$ cat config.mk
export PLATFORM = ihp-sg13g2
export DESIGN_NAME = tt_um_load_ctrl_flat
export DESIGN_NICKNAME = d
export VERILOG_FILES = /design/src/rtl/tt_um_load_ctrl_if.sv /design/src/rtl/tt_um_load_ctrl.sv /design/src/flat_wrapper.sv
export SDC_FILE = /design/constraint.sdc
export NUM_CORES = 1
export LEC_CHECK = 0
export ABC_AREA = 1
export BUFFER_PORTS_ARGS = -buffer_cell sg13g2_buf_2
export CAP_MARGIN = 25
export CORE_AREA = 18 18 81 84
export CTS_CLUSTER_SIZE = 5
export DETAILED_ROUTE_END_ITERATION = 7
export DIE_AREA = 0 0 99 102
export GPL_ROUTABILITY_DRIVEN = 0
export PLACE_DENSITY = 0.58
export REMOVE_ABC_BUFFERS = 1
export SETUP_SLACK_MARGIN = 0.2
export SLEW_MARGIN = 15
export SYNTH_ARGS = -nofsm -noshare
export SYNTH_HDL_FRONTEND = slang
export SYNTH_SLANG_ARGS = --single-unit
$ cat constraint.sdc
create_clock -name clk -period 1.02 [get_ports clk]
set_input_delay 0.153 -clock clk [delete_from_list [all_inputs] [get_ports clk]]
set_output_delay 0.153 -clock clk [all_outputs]
set_load 0.01 [all_outputs]
$ cat src/rtl/tt_um_load_ctrl_if.sv
// tt_um_load_ctrl_if: handshake and status bundle between the load controller and its host.
interface tt_um_load_ctrl_if;
    logic       start;
    logic       abort;
    logic       in_valid;
    logic       in_ready;
    logic       compute_req;
    logic       load_ena;
    logic [3:0] count;
    logic       row_valid;
    logic [2:0] row_idx;
    logic       busy;
    logic       load_done;
    logic       pass_done;
    logic       weights_loaded;
    modport master (
        output start, abort, in_valid, compute_req,
        input  in_ready, load_ena, count, row_valid, row_idx, busy, load_done, pass_done, weights_loaded
    );
    modport slave (
        input  start, abort, in_valid, compute_req,
        output in_ready, load_ena, count, row_valid, row_idx, busy, load_done, pass_done, weights_loaded
    );
endinterface

$ cat src/rtl/tt_um_load_ctrl.sv
// tt_um_load_ctrl: sequences weight loads and compute passes for a rotating 28-bit row loader.
module tt_um_load_ctrl #(
    parameter int MAX_OUT_LEN = 7,
    parameter int LOAD_BEATS  = 14
) (
    input logic               clk,
    input logic               rst,
    tt_um_load_ctrl_if.slave  bus
);
    localparam logic [1:0] IDLE      = 2'd0;
    localparam logic [1:0] LOAD      = 2'd1;
    localparam logic [1:0] READY     = 2'd2;
    localparam logic [1:0] COMPUTE   = 2'd3;
    localparam logic [2:0] ROT_LAST  = 3'(MAX_OUT_LEN - 1);
    localparam logic [3:0] BEAT_LAST = 4'(LOAD_BEATS - 1);

    logic [1:0] state_q, state_d;
    logic [2:0] rot_q, rot_d;
    logic [2:0] pass_q, pass_d;
    logic [3:0] beat_q, beat_d;
    logic       wl_q, wl_d;
    logic       done_q, done_d;
    logic       accept;

    assign accept             = bus.in_valid && state_q == LOAD;
    assign bus.in_ready       = state_q == LOAD;
    assign bus.load_ena       = accept;
    assign bus.count          = state_q == LOAD ? beat_q : 4'd0;
    assign bus.row_valid      = state_q == COMPUTE;
    assign bus.row_idx        = rot_q;
    assign bus.busy           = state_q == LOAD || state_q == COMPUTE;
    assign bus.load_done      = done_q;
    assign bus.pass_done      = state_q == COMPUTE && pass_q == ROT_LAST;
    assign bus.weights_loaded = wl_q;

    // Next-state: rotation tracks the loader every cycle; abort beats a final beat, start beats compute_req.
    always_comb begin
        state_d = state_q;
        beat_d  = beat_q;
        wl_d    = wl_q;
        pass_d  = pass_q;
        done_d  = 1'b0;
        rot_d   = rot_q == ROT_LAST ? 3'd0 : rot_q + 3'd1;
        case (state_q)
            IDLE: if (bus.start) begin
                state_d = LOAD;
                beat_d  = 4'd0;
                wl_d    = 1'b0;
            end
            LOAD: if (bus.abort) begin
                state_d = IDLE;
                beat_d  = 4'd0;
                wl_d    = 1'b0;
            end else if (accept) begin
                state_d = beat_q == BEAT_LAST ? READY : LOAD;
                wl_d    = beat_q == BEAT_LAST;
                done_d  = beat_q == BEAT_LAST;
                beat_d  = beat_q == BEAT_LAST ? 4'd0 : beat_q + 4'd1;
            end
            READY: if (bus.start) begin
                state_d = LOAD;
                beat_d  = 4'd0;
                wl_d    = 1'b0;
            end else if (bus.compute_req) begin
                state_d = COMPUTE;
                pass_d  = 3'd0;
            end
            COMPUTE: begin
                state_d = pass_q == ROT_LAST ? READY : COMPUTE;
                pass_d  = pass_q + 3'd1;
            end
            default: state_d = IDLE;
        endcase
    end

    // State registers with synchronous reset overriding every input.
    always_ff @(posedge clk) begin
        if (rst) begin
            state_q <= IDLE;
            rot_q   <= 3'd0;
            pass_q  <= 3'd0;
            beat_q  <= 4'd0;
            wl_q    <= 1'b0;
            done_q  <= 1'b0;
        end else begin
            state_q <= state_d;
            rot_q   <= rot_d;
            pass_q  <= pass_d;
            beat_q  <= beat_d;
            wl_q    <= wl_d;
            done_q  <= done_d;
        end
    end
endmodule

$ cat src/flat_wrapper.sv
// flat-port wrapper written by rule: the top's interface ports become plain ports
module tt_um_load_ctrl_flat 
#(
    parameter int MAX_OUT_LEN = 7,
    parameter int LOAD_BEATS  = 14
)
  (clk, rst, bus_start, bus_abort, bus_in_valid, bus_compute_req, bus_in_ready, bus_load_ena, bus_count, bus_row_valid, bus_row_idx, bus_busy, bus_load_done, bus_pass_done, bus_weights_loaded);
  tt_um_load_ctrl_if bus_i ();
  input logic clk;
  input logic rst;
  input wire logic [$bits(bus_i.start)-1:0] bus_start;
  input wire logic [$bits(bus_i.abort)-1:0] bus_abort;
  input wire logic [$bits(bus_i.in_valid)-1:0] bus_in_valid;
  input wire logic [$bits(bus_i.compute_req)-1:0] bus_compute_req;
  output wire logic [$bits(bus_i.in_ready)-1:0] bus_in_ready;
  output wire logic [$bits(bus_i.load_ena)-1:0] bus_load_ena;
  output wire logic [$bits(bus_i.count)-1:0] bus_count;
  output wire logic [$bits(bus_i.row_valid)-1:0] bus_row_valid;
  output wire logic [$bits(bus_i.row_idx)-1:0] bus_row_idx;
  output wire logic [$bits(bus_i.busy)-1:0] bus_busy;
  output wire logic [$bits(bus_i.load_done)-1:0] bus_load_done;
  output wire logic [$bits(bus_i.pass_done)-1:0] bus_pass_done;
  output wire logic [$bits(bus_i.weights_loaded)-1:0] bus_weights_loaded;
  assign bus_i.start = bus_start;
  assign bus_i.abort = bus_abort;
  assign bus_i.in_valid = bus_in_valid;
  assign bus_i.compute_req = bus_compute_req;
  assign bus_in_ready = bus_i.in_ready;
  assign bus_load_ena = bus_i.load_ena;
  assign bus_count = bus_i.count;
  assign bus_row_valid = bus_i.row_valid;
  assign bus_row_idx = bus_i.row_idx;
  assign bus_busy = bus_i.busy;
  assign bus_load_done = bus_i.load_done;
  assign bus_pass_done = bus_i.pass_done;
  assign bus_weights_loaded = bus_i.weights_loaded;
  tt_um_load_ctrl #(.MAX_OUT_LEN(MAX_OUT_LEN), .LOAD_BEATS(LOAD_BEATS)) u_core (.clk(clk), .rst(rst), .bus(bus_i));
endmodule
$ cat ihp-sg13g2_excerpts/config.mk
# Some lines of ihp-sg13g2/config.mk
# A value set with ?= is a default, which the design's own settings replace.
export DONT_USE_CELLS += \
sg13g2_lgcp_1 \
sg13g2_sighold \
sg13g2_slgcp_1 \
sg13g2_dfrbp_2
export CORE_MARGIN ?= 17.5
export PLACE_DENSITY ?= 0.65
export MIN_ROUTING_LAYER    ?= Metal2
export MAX_ROUTING_LAYER    ?= Metal5
$ cat ihp-sg13g2_excerpts/tech.lef
# Some lines of ihp-sg13g2/lef/sg13g2_tech.lef
LAYER Metal2
  TYPE ROUTING ;
  DIRECTION VERTICAL ;
  PITCH 0.48 ;
  WIDTH 0.20 ;
END Metal2
LAYER Metal3
  TYPE ROUTING ;
  DIRECTION HORIZONTAL ;
  PITCH 0.42 ;
  WIDTH 0.20 ;
END Metal3
LAYER Metal4
  TYPE ROUTING ;
  DIRECTION VERTICAL ;
  PITCH 0.48 ;
  WIDTH 0.20 ;
END Metal4
LAYER Metal5
  TYPE ROUTING ;
  DIRECTION HORIZONTAL ;
  PITCH 0.42 ;
  WIDTH 0.20 ;
END Metal5
# Some lines of ihp-sg13g2/lef/sg13g2_stdcell.lef
SITE CoreSite
  CLASS CORE ;
  SIZE 0.48 BY 3.78 ;
END CoreSite
$ cat ihp-sg13g2_excerpts/setRC.tcl
# Some lines of ihp-sg13g2/setRC.tcl
# Resistance in kohm and capacitance in pF, per um of wire. Final timing uses extracted values instead.
set_layer_rc -layer Metal2 -resistance 2.53519E-03 -capacitance 1.69121E-04
set_layer_rc -layer Metal3 -resistance 1.54329E-03 -capacitance 1.82832E-04
set_layer_rc -layer Metal4 -resistance 6.31424E-04 -capacitance 1.66454E-04
set_layer_rc -layer Metal5 -resistance 6.84051E-04 -capacitance 8.57431E-05
set_wire_rc -signal -resistance 2.07259E-03 -capacitance 1.73072E-04
set_wire_rc -clock -resistance 2.48603E-03 -capacitance 1.44812E-04
$ cat ihp-sg13g2_excerpts/cells.lib
/* An excerpt, not the whole library; the values are those that the flow read. It holds, for a
   selection of cell families, the type with the most instances after synthesis of the first run.
   Some cells of the worst setup path after layout of the first run are included. Delay tables are
   given for some arcs of that path, cut to the rows and columns near its slews and loads. Of an
   arc's conditions, only those that set its delay on the path are kept. The other tables are
   samples, cut to their first index points. Other cells, attributes and tables are omitted. */
/* ihp-sg13g2/lib/sg13g2_stdcell_typ_1p20V_25C.lib */
library (sg13g2_stdcell_typ_1p20V_25C) {
  delay_model : table_lookup;
  capacitive_load_unit (1,pf);
  leakage_power_unit : "1pW";
  time_unit : "1ns";
  voltage_unit : "1V";
  input_threshold_pct_fall : 50;
  input_threshold_pct_rise : 50;
  nom_temperature : 25;
  nom_voltage : 1.2;
  output_threshold_pct_fall : 50;
  output_threshold_pct_rise : 50;
  slew_lower_threshold_pct_fall : 20;
  slew_lower_threshold_pct_rise : 20;
  slew_upper_threshold_pct_fall : 80;
  slew_upper_threshold_pct_rise : 80;
  operating_conditions (sg13g2_stdcell_typ_1p20V_25C) {
    process : 1;
    temperature : 25;
    voltage : 1.2;
  }
  lu_table_template (TIMING_DELAY_7x7ds1) {
    variable_1 : input_net_transition;
    variable_2 : total_output_net_capacitance;
  }
  power_lut_template (passive_POWER_7x1ds1) {
    variable_1 : input_transition_time;
  }
  cell (sg13g2_a21oi_1) {
    area : 9.072;
    cell_leakage_power : 114.477;
    pin (Y) {
      direction : "output";
      function : "!((A1*A2)+B1)";
      max_capacitance : 0.3;
      timing () {
        related_pin : "B1";
        timing_sense : negative_unate;
        timing_type : combinational;
        when : "(A1 * !A2)";
        cell_rise (TIMING_DELAY_7x7ds1) {
          index_1 ("0.0186, 0.0966");
          index_2 ("0.001, 0.0234");
          values ( \
            "0.0442518, 0.177882", \
            "0.0714742, 0.213119" \
          );
        }
      }
    }
    pin (A1) {
      direction : "input";
      capacitance : 0.00301392;
    }
    pin (A2) {
      direction : "input";
      capacitance : 0.00304949;
    }
    pin (B1) {
      direction : "input";
      capacitance : 0.00287829;
    }
  }
  cell (sg13g2_buf_1) {
    area : 7.2576;
    pin (X) {
      direction : "output";
      function : "A";
      max_capacitance : 0.3;
      timing () {
        related_pin : "A";
        timing_sense : positive_unate;
        timing_type : combinational;
        cell_fall (TIMING_DELAY_7x7ds1) {
          index_1 ("0.0186, 0.0966");
          index_2 ("0.001, 0.0234");
          values ( \
            "0.0526983, 0.107891", \
            "0.0854813, 0.142136" \
          );
        }
      }
    }
    pin (A) {
      direction : "input";
      capacitance : 0.00226339;
    }
  }
  cell (sg13g2_dfrbpq_1) {
    area : 48.9888;
    cell_leakage_power : 510.516;
    pin (Q) {
      direction : "output";
      function : "IQ";
      max_capacitance : 0.3;
    }
    pin (CLK) {
      direction : "input";
      capacitance : 0.00276968;
      internal_power () {
        rise_power (passive_POWER_7x1ds1) {
          index_1 ("0.0186, 0.0966, 0.174");
          values ( \
            "0.0110468, 0.0106605, 0.0106869" \
          );
        }
      }
    }
    pin (D) {
      direction : "input";
      capacitance : 0.00141962;
    }
    pin (RESET_B) {
      direction : "input";
      capacitance : 0.00508666;
    }
    ff (IQ,IQN) {
      clear : "RESET_B'";
      clocked_on : "CLK";
      next_state : "D";
    }
  }
  cell (sg13g2_dfrbpq_2) {
    area : 50.8032;
    pin (Q) {
      direction : "output";
      function : "IQ";
      max_capacitance : 0.6;
      timing () {
        related_pin : "CLK";
        timing_sense : non_unate;
        timing_type : rising_edge;
        cell_rise (TIMING_DELAY_7x7ds1) {
          index_1 ("0.0186, 0.0966, 0.174");
          index_2 ("0.001, 0.0468, 0.078");
          values ( \
            "0.167479, 0.239245, 0.282804", \
            "0.205028, 0.276785, 0.320311", \
            "0.230715, 0.302456, 0.345941" \
          );
        }
      }
    }
    pin (CLK) {
      direction : "input";
      capacitance : 0.00277906;
    }
    pin (D) {
      direction : "input";
      capacitance : 0.00142328;
    }
    pin (RESET_B) {
      direction : "input";
      capacitance : 0.00513072;
    }
    ff (IQ,IQN) {
      clear : "RESET_B'";
      clocked_on : "CLK";
      next_state : "D";
    }
  }
  cell (sg13g2_inv_1) {
    area : 5.4432;
    cell_leakage_power : 63.0032;
    pin (Y) {
      direction : "output";
      function : "!(A)";
      max_capacitance : 0.3;
    }
    pin (A) {
      direction : "input";
      capacitance : 0.00286745;
    }
  }
  cell (sg13g2_nand2_1) {
    area : 7.2576;
    cell_leakage_power : 81.2456;
    pin (Y) {
      direction : "output";
      function : "!(A*B)";
      max_capacitance : 0.3;
    }
    pin (A) {
      direction : "input";
      capacitance : 0.00288593;
    }
    pin (B) {
      direction : "input";
      capacitance : 0.00297812;
    }
  }
  cell (sg13g2_nor2_1) {
    area : 7.2576;
    cell_leakage_power : 82.9235;
    pin (Y) {
      direction : "output";
      function : "!(A+B)";
      max_capacitance : 0.3;
    }
    pin (A) {
      direction : "input";
      capacitance : 0.00304068;
    }
    pin (B) {
      direction : "input";
      capacitance : 0.00291906;
    }
  }
  cell (sg13g2_o21ai_1) {
    area : 9.072;
    pin (Y) {
      direction : "output";
      function : "!((A1+A2)*B1)";
      max_capacitance : 0.3;
      timing () {
        related_pin : "A2";
        timing_sense : negative_unate;
        timing_type : combinational;
        cell_fall (TIMING_DELAY_7x7ds1) {
          index_1 ("0.0186, 0.0966");
          index_2 ("0.001, 0.0234, 0.039");
          values ( \
            "0.0393224, 0.133673, 0.19786", \
            "0.0625656, 0.168741, 0.233757" \
          );
        }
      }
    }
    pin (A1) {
      direction : "input";
      capacitance : 0.00337155;
    }
    pin (A2) {
      direction : "input";
      capacitance : 0.0033406;
    }
    pin (B1) {
      direction : "input";
      capacitance : 0.00320963;
    }
  }
}
After elaboration in Yosys (flattened, before gate mapping)
Cells that the tools add are included.
- flip-flop bits (word level): 14
- input bits: 6
- output and inout bits: 14
- logic and storage cells: 56
- add/subtract/negate cells: 3
- equality and inequality tests: 12
- muxes and demuxes: 21
- bitwise logic cells: 2
- reductions and logical operators: 12
- operator list (operator ; number):
    4-bit 2-to-1 mux ; 5
    2-bit 2-to-1 mux ; 6
    3-bit AND reduction ; 3
    2-bit one-hot mux with 4 select lines ; 1
    4-bit one-hot mux with 2 select lines ; 1
    3-bit by 1-bit adder with 3-bit output (second input constant) ; 2
    3-bit == test (second input constant) ; 2
    3-bit 2-to-1 mux ; 2
    2-bit != test (second input constant) ; 3
    3-bit one-hot mux with 2 select lines ; 1
    4-bit by 1-bit adder with 4-bit output (second input constant) ; 1
    2-bit == test (second input constant) ; 2
    4-bit == test (second input constant) ; 1
    1-bit 2-to-1 mux ; 4
    2-bit nonzero test ; 2
    2-bit OR reduction ; 2
    4-bit OR reduction ; 1
    3-bit by 2-bit != test with 1-bit output (second input constant) ; 1
    3-bit != test (second input constant) ; 1
    2-bit by 1-bit == test with 1-bit output (second input constant) ; 1
    1-bit logical AND ; 2
    2-bit zero test ; 1
    2-bit by 1-bit != test with 1-bit output (second input constant) ; 1
    1-bit NOT ; 2
    other kinds (2) ; 2

Longest topological paths before layout
Gate-level depths: netlist of the first run.
- depth in word-level cells: 5
- mapped depth: 7
- mapped depth without buffers: 7

Worst setup path before layout of the first run
Ideal clock, no wire load.
- path kind: reg2reg
- start point: reg u_core.state_q[0]
- end point: reg u_core.beat_q[1]
- arrival: 0.707 ns
- data required time: 0.894 ns
- path slack: 0.187 ns
- cell stages (with the launch flop): 7
- path buffers: 0
- clock period less this slack: 0.833 ns
- cells stage by stage: dfrbpq_1 > nand2_2 > nor2_2 > inv_2 > nor2_2 > a21oi_1 > nor3_2
- word-level cells in the longest chain between the ends: 4
- elaborated cells between the ends (all ways): 10
- ends and longest elaborated chain (item ; line ; source):
    start: declaration ; tt_um_load_ctrl.sv:17 ; logic [1:0] state_q, state_d;
    start signal: assignment ; tt_um_load_ctrl.sv:86 ; state_q <= state_d;
    2-bit == test, or another cell as far along ; tt_um_load_ctrl.sv:44 ; case (state_q)
    2-bit OR reduction (no line) / 1-bit logical AND (equally long branches) ; -- ;
    2-bit by 1-bit != test with 1-bit output (no line), or another cell as far along ; -- ;
    3-bit AND reduction (no line) ; -- ;
    end signal: assignment ; tt_um_load_ctrl.sv:89 ; beat_q <= beat_d;
    end: declaration ; tt_um_load_ctrl.sv:20 ; logic [3:0] beat_q, beat_d;
Parallel ways exist; a longest one is shown, timed or not.
A chain may end at the register's enable or synchronous reset.

Worst setup path in the final report of the first run
- start point: reg u_core.state_q[0]
- end point: reg u_core.pass_q[2]
- word-level cells in the longest chain between the ends: 3
- elaborated cells between the ends (all ways): 7
- ends and longest elaborated chain (item ; line ; source):
    2-bit == test ; tt_um_load_ctrl.sv:44 ;
    2-bit != test (no line) / 2-bit nonzero test (equally long branches) ; -- ;
    3-bit AND reduction (no line) ; -- ;
    end signal: assignment ; tt_um_load_ctrl.sv:88 ; pass_q <= pass_d;
    end: declaration ; tt_um_load_ctrl.sv:19 ; logic [2:0] pass_q, pass_d;
Parallel ways exist; a longest one is shown, timed or not.

The excerpt's cells in the synthesized netlist of the first run
- instances and area (cell ; number ; total area (µm²)):
    dfrbpq_1 ; 14 ; 685.8
    a21oi_1 ; 14 ; 127.0
    nand2_1 ; 13 ; 94.3
    inv_1 ; 12 ; 65.3
    nor2_1 ; 11 ; 79.8
    o21ai_1 ; 3 ; 27.2
    buf_1 ; 1 ; 7.3
    other types (14) ; 28 ; 299.4
    total ; 96 ; 1386.2

Worst setup path after layout of the first run, arc by arc
Extracted parasitics: loads include the wires, and delays are computed at the effective capacitance, not at the whole load.
- path kind: reg2reg
- clock arrival at the launching flip-flop: 0.1716 ns
- arcs (cell ; pins ; transitions ; input wire delay (ns) ; slew at the input (ns) ; fanout ; load (pF) ; cell delay (ns) ; arrival at the output (ns)):
    dfrbpq_2 ; CLK -> Q ; rise -> rise ; 0.0000 ; 0.0765 ; 4 ; 0.0221 ; 0.2282 ; 0.3998
    nand2_2 ; B -> Y ; rise -> fall ; 0.0002 ; 0.0568 ; 2 ; 0.0145 ; 0.0763 ; 0.4764
    buf_1 ; A -> X ; fall -> fall ; 0.0000 ; 0.0590 ; 1 ; 0.0029 ; 0.0743 ; 0.5508
    buf_1 ; A -> X ; fall -> fall ; 0.0000 ; 0.0207 ; 1 ; 0.0048 ; 0.0629 ; 0.6137
    buf_1 ; A -> X ; fall -> fall ; 0.0001 ; 0.0246 ; 1 ; 0.0045 ; 0.0639 ; 0.6777
    buf_1 ; A -> X ; fall -> fall ; 0.0001 ; 0.0240 ; 1 ; 0.0044 ; 0.0633 ; 0.7410
    buf_2 ; A -> X ; fall -> fall ; 0.0000 ; 0.0235 ; 1 ; 0.0083 ; 0.0731 ; 0.8142
    nor2_2 ; B -> Y ; fall -> rise ; 0.0001 ; 0.0257 ; 1 ; 0.0042 ; 0.0430 ; 0.8573
    o21ai_1 ; A2 -> Y ; rise -> fall ; 0.0000 ; 0.0439 ; 1 ; 0.0041 ; 0.0603 ; 0.9176
    a21oi_1 ; B1 -> Y ; fall -> rise ; 0.0000 ; 0.0472 ; 1 ; 0.0018 ; 0.0594 ; 0.9770
- arrival: 0.9771 ns
- data required time: 1.0784 ns
- path slack: 0.1013 ns

==> results of run 1 <==
## timing repair
action,4_1_cts,5_1_grt
endpoints found under the setup margin,15,17
setup buffers,13,7
pin swaps,7,9
resized for setup,7,15
## per-layer routing
layer	GRT usage [%]	up-vias	share of wire, %
Metal2	10.3	327	57
Metal4	0	0	2.3
Metal3	5.57	10	41
Metal5	0	-	0
Metal1	-	416	-
## worst max-delay path: stages (launching register included)
cell and delay [ns]:
dfrbpq_2 0.23, nand2_2 0.08, buf_1 0.07, buf_1 0.06, buf_1 0.06, buf_1 0.06
buf_2 0.07, nor2_2 0.04, o21ai_1 0.06, a21oi_1 0.06
## logic make-up after synthesis
kind of cell | share of synthesized area [%]
xor gates and xnor gates | 1.05
DFF | 49.5
buffers and inverters | 7.07
AOI/OAI and AO/OA | 12.0
and+or+nand+nor | 29.8
other | 0.524
## cell type report
class / instances / area, um^2
Timing Repair Buffer: 40 / 367
Tie cell: 14 / 102
Clock buffer: 3 / 27.2
Fill cell: 241 / 2080
Sequential cell: 14 / 691
Inverter: 15 / 96.2
Multi-Input combinational cell: 65 / 651
## path summary, 6_finish.rpt
path | startpoint | end | slack [ns]
max | u_core.state_q[0] | u_core.pass_q[2] | 0.10
min | rst | u_core.state_q[0] | 0.18
max reg2reg | u_core.state_q[0] | u_core.pass_q[2] | 0.10
min reg2reg | u_core.bus.row_idx[0] | u_core.bus.row_idx[0] | 0.29
## stage by stage
step | cell area, um^2 | total power (W) | hold WS, ns | setup WS (ns) | instances
2_1_floorplan | 1470 | 0.000884 | 0.206 | 0.187 | 108
5_1_grt | 1930 | 0.00118 | 0.183 | 0.0398 | 151
3_3_place_gp | 1650 | 0.000934 | 0.274 | 0.114 | 128
6_report | 1930 | 0.00113 | 0.180 | 0.101 | 151
4_1_cts | 1810 | 0.00112 | 0.168 | 0.116 | 144
3_5_place_dp | 1650 | 0.000936 | 0.276 | 0.0900 | 128
## cell usage in the layout, fill, tap and decap left out, drive strengths merged
cell type,instances
a21o,1
a21oi,14
buf,43
dfrbpq,14
inv,15
nand2,16
nand3,3
nand4,1
nor2,14
nor2b,5
nor3,6
nor4,1
o21ai,3
tiehi,14
xnor2,1
## registers in the layout, summed over array words and instances, names as in the netlist
signal and cells:
u_core.pass_q 3, u_core.bus.load_done 1, u_core.bus.row_idx 3, u_core.state_q 2, u_core.bus.weights_loaded 1, u_core.beat_q 4
## report_power, final
group,internal (W),switching (W)
sequential,0.000771,0.0000169
clock,0.0000595,0.000110
combinational,0.0000771,0.000100
total,0.000907,0.000227
==> run_results.csv, run 1 <==
group,metric,value,unit
finish,final_layout_size_suffix_gt1_share,36.4,%
grt,grt.overflow.total,0,
synth,synth-seq-cells,14,
clock_tree,path_clk_slew,0.08,ns
clock_tree,cts_buffer_depth,2,
setup_path,cp.arrival,0.98,ns
grt,antenna_found_initial,0,
floorplan,tap_cells,0,
placement,hpwl,2.04,mm
synth,synth_ff_type,"dfrbpq_1",
synth,synth_top_cell_area_share,49.5,%
drt,dr_wl_metal3,1.10,mm
setup_path,critPathMaxFanout,4,
drt,first_pass_iters,4,
clock_tree,cts_made_buffers,3,
clock_tree,cts_tree,"done",
drt,viasPerCell,4.99,
hold_path,hold_path.class,"in -> reg",
drt,num_vias,753,
synth,yosysTopAreaCell,"dfrbpq_1",
finish,diodes,0,
timing,min_period_over_period,90.1,%
drt,dr_wl_metal4,63,um
grt,grt_pass1_vias,760,
grt,grt_pass1_wl,4.35,mm
power_and_ir_drop,irDropWorstVdd,7.24,mV
drt,ant_nets,0,
timing,final.min_clock_period,0.919,ns
setup_path,worstSetupStartpointType,"flip-flop",
floorplan,start_util,34.6,%
floorplan,num_rows,17,
synth,ys_seq_area_share,49.5,%
timing,final_hold_viol_count,0,
synth,netlist_instances,96,
synth,synth_area_leaders,"dfrbpq_1 (49%), a21oi_1 (9.2%), nand2_1 (6.8%), nor2_1 (5.8%), inv_1 (4.7%)",
synth,syn-cell-area,1390,um^2
timing,worstMarginPinSlew,0.116,ns
power_and_ir_drop,p_per_area,587,nW/um^2
floorplan,die_width,99,um
setup_path,crit_required,1.08,ns
timing,drv_fanout,0,
finish,finalNetCount,159,
power_and_ir_drop,p_leak,139,nW
drt,drt_iter0_drc,24,
setup_path,rr_worst_depth,9,
clock_tree,cts.sinks,14,
timing,fin_setup_tns,0,ns
floorplan,coreArea,4010,um^2
drt,drt-total-wl,2.70,mm
clock_tree,clk_latency,0.18,ns
floorplan,dieHeight,102,um
run_status,status,"finished clean",
drt,wl_metal2,1.54,mm
placement,port_buffers,19,
floorplan,design.die.area,10100,um^2
timing,rsz0062_at_grt,"true",
synth,synth.distinct_cells,21,
clock_tree,htreeDepth,1,
drt,drcViolationCount,0,
clock_tree,ctsHoldBuffers,0,
hold_path,whs_path_depth,2,
timing,clock.fmax,1090,MHz
drt,wl_per_cell,17.9,um
grt,grt.total_usage,3.86,%
synth,syn_avg_cell_area,14.4,um^2
synth,synth.top_cells.by_count,"a21oi_1 (14), dfrbpq_1 (14), nand2_1 (13), inv_1 (12), nor2_1 (11)",
clock_tree,clock-root-buffer,"buf_2",
run,drv_cap,0,
setup_path,criticalPathCategory,"reg -> reg",
finish,final_util,48.2,%
synth,yosysWarnings,1,
finish,syn_to_final_growth,39.5,%
timing,setup_viol,0,
timing,final_max_slew_viol_count,0,
timing,slew_headroom,95.4,%
floorplan,io_pins,20,
timing,skew,0.00364,ns
setup_path,end_kind,"flip-flop",
grt,grt_max_degree,9,
Note: power is estimated with default switching activity, not from simulation.
==> inputs of run 2 (changes only) <==
- CAP_MARGIN: 25 -> default
- CELL_PAD_IN_SITES_DETAIL_PLACEMENT: default -> 1
- CELL_PAD_IN_SITES_GLOBAL_PLACEMENT: default -> 1
- PLACE_DENSITY: 0.58 -> 0.72
==> run 2 against run 1 <==
  * Non-clock buffer count is 5 higher
  * Critical path depth down 1
  * Utilization rose by 2.0 points
  * First-iteration DRC count rose by 17%
  * Hold slack worse by 0.020 ns
  * Design area rose by 4.1%
  * Power up 3.5%
  * Sequential power is essentially flat
  * Combinational power rose by 21%
  * Worst setup slack worse by 0.051 ns
  * Final cell count is 3.3% higher
  * Clock power hardly changed
==> run_results.csv, run 2 (synthesis results as in run 1) <==
group,metric,value,unit
run_status,status,"finished clean",
floorplan,coreArea,4010,um^2
finish,syn_to_final_growth,45.3,%
setup_path,worstSetupStartpointType,"flip-flop",
timing,rsz0062_at_grt,"true",
timing,min_period_over_period,95.1,%
setup_path,crit_required,1.08,ns
drt,drt-total-wl,3.12,mm
timing,worstMarginPinSlew,0.140,ns
floorplan,dieHeight,102,um
setup_path,reg2reg_to,"u_core.beat_q[2]",
grt,grt.total_usage,4.22,%
drt,drt_iter0_drc,28,
drt,wl_per_cell,20.0,um
drt,first_pass_iters,4,
setup_path,criticalPathCategory,"reg -> reg",
grt,grt_pass1_vias,828,
finish,largest_register_ffs,4,
finish,num-fill-cells,304,
timing,whs,0.160,ns
finish,diodes,0,
setup_path,critPathMaxFanout,5,
power_and_ir_drop,p_leak,117,nW
setup_path,rr_worst_depth,8,
setup_path,rr_startpoint,"u_core.state_q[1]",
floorplan,start_util,34.6,%
finish,largest-register,"u_core.beat_q",
finish,layout_commonest_cell,"buf_2",
drt,dr_wl_metal3,1.21,mm
setup_path,end_kind,"flip-flop",
clock_tree,htreeDepth,1,
finish,layout_common_cells,"buf_2 (25), buf_1 (18), tiehi (14), nand2_1 (13), dfrbpq_1 (12)",
timing,final_hold_viol_count,0,
clock_tree,cts_tree,"done",
clock_tree,cts_made_buffers,3,
timing,skew,0.00294,ns
setup_path,cp_cell_sequence,"nand2_2 -> inv_4 -> buf_8 -> nor2_2 -> nor2b_2 -> buf_1 -> a21oi_2 -> nor3_2",
power_and_ir_drop,report.power.total,0.00117,W
drt,wl_metal2,1.87,mm
timing,final.min_clock_period,0.970,ns
timing,fin_setup_tns,0,ns
setup_path,cp_num_buf_inv,3,
hold_path,hold_path.class,"in -> reg",
placement,port_buffers,19,
clock_tree,clk_latency,0.18,ns
grt,grt.overflow.total,0,
timing,setup_viol,0,
clock_tree,cts_buffer_depth,2,
drt,ant_nets,0,
run,drv_cap,0,
clock_tree,path_clk_slew,0.08,ns
timing,slew_headroom,94.4,%
clock_tree,cts.sinks,14,
timing,final_max_slew_viol_count,0,
grt,antenna_found_initial,0,
floorplan,die_width,99,um
placement,hpwl,2.11,mm
clock_tree,clock-root-buffer,"buf_2",
drt,num_vias,799,
power_and_ir_drop,p_per_area,583,nW/um^2
setup_path,cp_slowest_stage_delay,0.23,ns
drt,drcViolationCount,0,
finish,final_util,50.2,%
timing,clock.fmax,1030,MHz
floorplan,num_rows,17,
finish,final_layout_size_suffix_gt1_share,35.3,%
drt,dr_wl_metal4,49,um
floorplan,design.die.area,10100,um^2
grt,grt_pass1_wl,4.80,mm
setup_path,setup.worst_path.end,"u_core.beat_q[2]",
setup_path,cp_num_cells,8,
setup_path,startpoint,"u_core.state_q[1]",
drt,viasPerCell,5.12,
setup_path,cp.arrival,1.03,ns
finish,finalNetCount,164,
power_and_ir_drop,irDropWorstVdd,4.77,mV
floorplan,io_pins,20,
setup_path,crit_family,"simple AND/OR/NAND/NOR gates",
grt,grt_max_degree,9,
floorplan,tap_cells,0,
setup_path,crit_slowest_cell,"dfrbpq_2",
timing,drv_fanout,0,
setup_path,r2r_setup_slack,0.05,ns
## run 2: what timing repair did
action                     4_1_cts  5_1_grt
cloned                           0        0
pin swaps                        6        4
gates resized for setup          7       21
setup buffers                   15       10
hold buffers                     0        0
setup endpoints to repair       15       18
## run 2: per-stage QoR
stage          instance area [um^2]  cells  setup slack [ns]
4_1_cts                        1820    146            0.0893
3_5_place_dp                   1650    128            0.0727
5_1_grt                        2010    156           -0.0210
6_report                       2010    156            0.0503
3_3_place_gp                   1650    128            0.0848
2_1_floorplan                  1470    108             0.187
## run 2: layer usage
layer | part of all wire, % | GRT usage, % | vias to the layer above
Metal4 | 1.6 | 0.282 | 0
Metal1 | - | - | 422
Metal3 | 39 | 5.98 | 8
Metal2 | 60 | 11.2 | 369
Metal5 | 0 | 0 | -
## run 2: cell type report
cell class	count	area [um^2]	area share (%)
clock buffers	3	27.2	1.35
inverters	15	107	5.32
multi-input cells	65	640	31.8
flip-flops and latches	14	689	34.2
tie cells	14	102	5.05
repair buffers	45	448	22.3
## run 2: how the worst min path moves through the flow
stage | from | to | slack [ns] | cells after the start
floorplan | rst | u_core.beat_q[3] | 0.21 | 1
global placement | u_core.bus.row_idx[0] | u_core.bus.row_idx[0] | 0.28 | 1
detailed placement | u_core.bus.row_idx[0] | u_core.bus.row_idx[0] | 0.28 | 1
CTS | rst | u_core.state_q[0] | 0.14 | 2
global route | rst | u_core.state_q[0] | 0.16 | 2
finish | rst | u_core.beat_q[1] | 0.16 | 2
## run 2: report_power, final
part | switching [W] | internal (W)
clock | 0.000112 | 0.0000595
combinational | 0.000111 | 0.000103
sequential | 0.0000195 | 0.000769
total | 0.000242 | 0.000932
==> inputs of run 3 (changes only) <==
- CELL_PAD_IN_SITES_GLOBAL_PLACEMENT: 1 -> 2
- CORE_AREA: 18 18 81 84 -> default
- CORE_MARGIN: default -> 18
- CORE_UTILIZATION: default -> 33
- DIE_AREA: 0 0 99 102 -> default
- PLACE_DENSITY: 0.72 -> 0.81
- SETUP_SLACK_MARGIN: 0.2 -> default
==> run 3 against run 2 <==
  * Maximum frequency up 4.2%
  * Power down 6.5%
  * Critical path depth down 3
  * Clock skew about the same
  * Hold slack better by 0.00060 ns
  * Critical endpoint is now bus_pass_done
==> run_results.csv, run 3 (synthesis results as in run 1) <==
group,metric,value,unit
run_status,status,"finished clean",
timing,final.min_clock_period,0.931,ns
placement,placedCellCount,128,
drt,num_vias,679,
finish,ff_latch_area,689,um^2
clock_tree,clock-root-buffer,"buf_2",
setup_path,worstSetupStartpointType,"flip-flop",
run,drv_cap,0,
drt,first_pass_iters,3,
floorplan,tap_cells,0,
clock_tree,cts.sinks,14,
clock_tree,htreeDepth,1,
drt,viasPerCell,4.92,
floorplan,start_util,35.6,%
clock_tree,cts_tree,"done",
finish,diodes,0,
power_and_ir_drop,irDropWorstVdd,4.25,mV
drt,wl_per_cell,19.2,um
clock_tree,cts_made_buffers,3,
timing,fin_setup_tns,0,ns
floorplan,coreArea,3890,um^2
floorplan,design.die.area,10200,um^2
drt,drcViolationCount,0,
setup_path,end_kind,"primary output",
timing,drv_fanout,0,
setup_path,cp.arrival,0.78,ns
timing,rsz0062_at_grt,"false",
timing,min_period_over_period,91.3,%
finish,largest_register_ffs,4,
finish,finalNetCount,146,
placement,hpwl,2.19,mm
setup_path,rr_startpoint,"u_core.state_q[1]",
power_and_ir_drop,p_leak,125,nW
floorplan,dieHeight,101,um
grt,antenna_found_initial,0,
timing,final_max_slew_viol_count,0,
timing,slew_headroom,93.2,%
placement,port_buffers,19,
clock_tree,cts_buffer_depth,2,
placement,detailed_place.area,1650,um^2
timing,clock.fmax,1070,MHz
timing,worstMarginPinSlew,0.172,ns
finish,final_layout_size_suffix_gt1_share,27.5,%
drt,drt_iter0_drc,21,
timing,setup_viol,0,
setup_path,startpoint,"u_core.state_q[1]",
timing,final_hold_viol_count,0,
finish,syn_to_final_growth,25.5,%
setup_path,criticalPathCategory,"reg -> out",
floorplan,io_pins,20,
grt,grt_pass1_vias,735,
grt,grt.total_usage,3.86,%
clock_tree,clk_latency,0.18,ns
finish,layout_commonest_cell,"buf_2",
hold_path,hold_path.class,"in -> reg",
setup_path,rr_worst_depth,7,
timing,skew,0.00338,ns
finish,fin_cells,138,
setup_path,critPathMaxFanout,4,
drt,drt-total-wl,2.65,mm
finish,num-fill-cells,302,
finish,multi_input_comb_area,595,um^2
finish,largest-register,"u_core.beat_q",
finish,layout_common_cells,"buf_2 (23), a21oi_1 (14), tiehi (14), nand2_1 (13)",
power_and_ir_drop,p_per_area,631,nW/um^2
grt,grt_max_degree,9,
drt,ant_nets,0,
grt,grt.overflow.total,0,
floorplan,die_width,101,um
hold_path,holdCritStartpoint,"rst",
clock_tree,path_clk_slew,0.08,ns
hold_path,whs_path_depth,2,
grt,grt_pass1_wl,4.34,mm
floorplan,num_rows,16,
finish,final_cell_area,1740,um^2
setup_path,crit_required,0.87,ns
## run 3: cell count changes in the layout (fill, tap and decap cells not counted), sizes merged
cell and change:
buf -18
## run 3: routing by layer
layer   GRT usage (%)  vias to the layer above  wire, um
Metal1              -                      392         -
Metal2           10.6                      287      1620
Metal3           5.55                        0      1030
Metal4              0                        0         0
Metal5              0                        -         0
## run 3: area by class of cell
cell class | instances | share of cell area [%]
tie cells | 14 | 5.84
inverters | 15 | 5.42
multi-input cells | 65 | 34.2
flip-flops and latches | 14 | 39.6
repair buffers | 27 | 13.3
clock buffers | 3 | 1.56
## run 3: path summary, 6_finish.rpt
path                      endpoint  slack, ns
max reg2reg       u_core.beat_q[1]       0.09
min reg2reg  u_core.bus.row_idx[0]       0.30
max                  bus_pass_done       0.09
min              u_core.state_q[0]       0.16
## run 3: what timing repair did
item / CTS / global route
pin swaps: 0 / 1
resized for setup: 2 / 1
hold buffers: 0 / 0
endpoints found under the setup margin: 1 / 4
setup buffers: 1 / 6
## run 3: metrics by stage
stage | setup slack (ns) | util [%] | hold slack (ns) | total power [W]
after CTS | 0.0163 | 43.5 | 0.156 | 0.00110
final | 0.0892 | 44.7 | 0.160 | 0.00110
after global routing | 0.00367 | 44.7 | 0.156 | 0.00115
after global placement | 0.0788 | 42.5 | 0.270 | 0.000937
after detailed placement | 0.0897 | 42.5 | 0.276 | 0.000939
after floorplan | 0.187 | - | 0.206 | 0.000884
## run 3: where the power goes
part | internal [W] | switching (W)
registers | 0.000770 | 0.0000175
logic | 0.0000551 | 0.0000856
clock network | 0.0000594 | 0.000110
## run 3: critical path: stages, from the launching register on
cell and delay (ns):
dfrbpq_2 0.24, nand2_2 0.08, inv_4 0.04, nand4_1 0.11
inv_1 0.05, buf_2 0.08
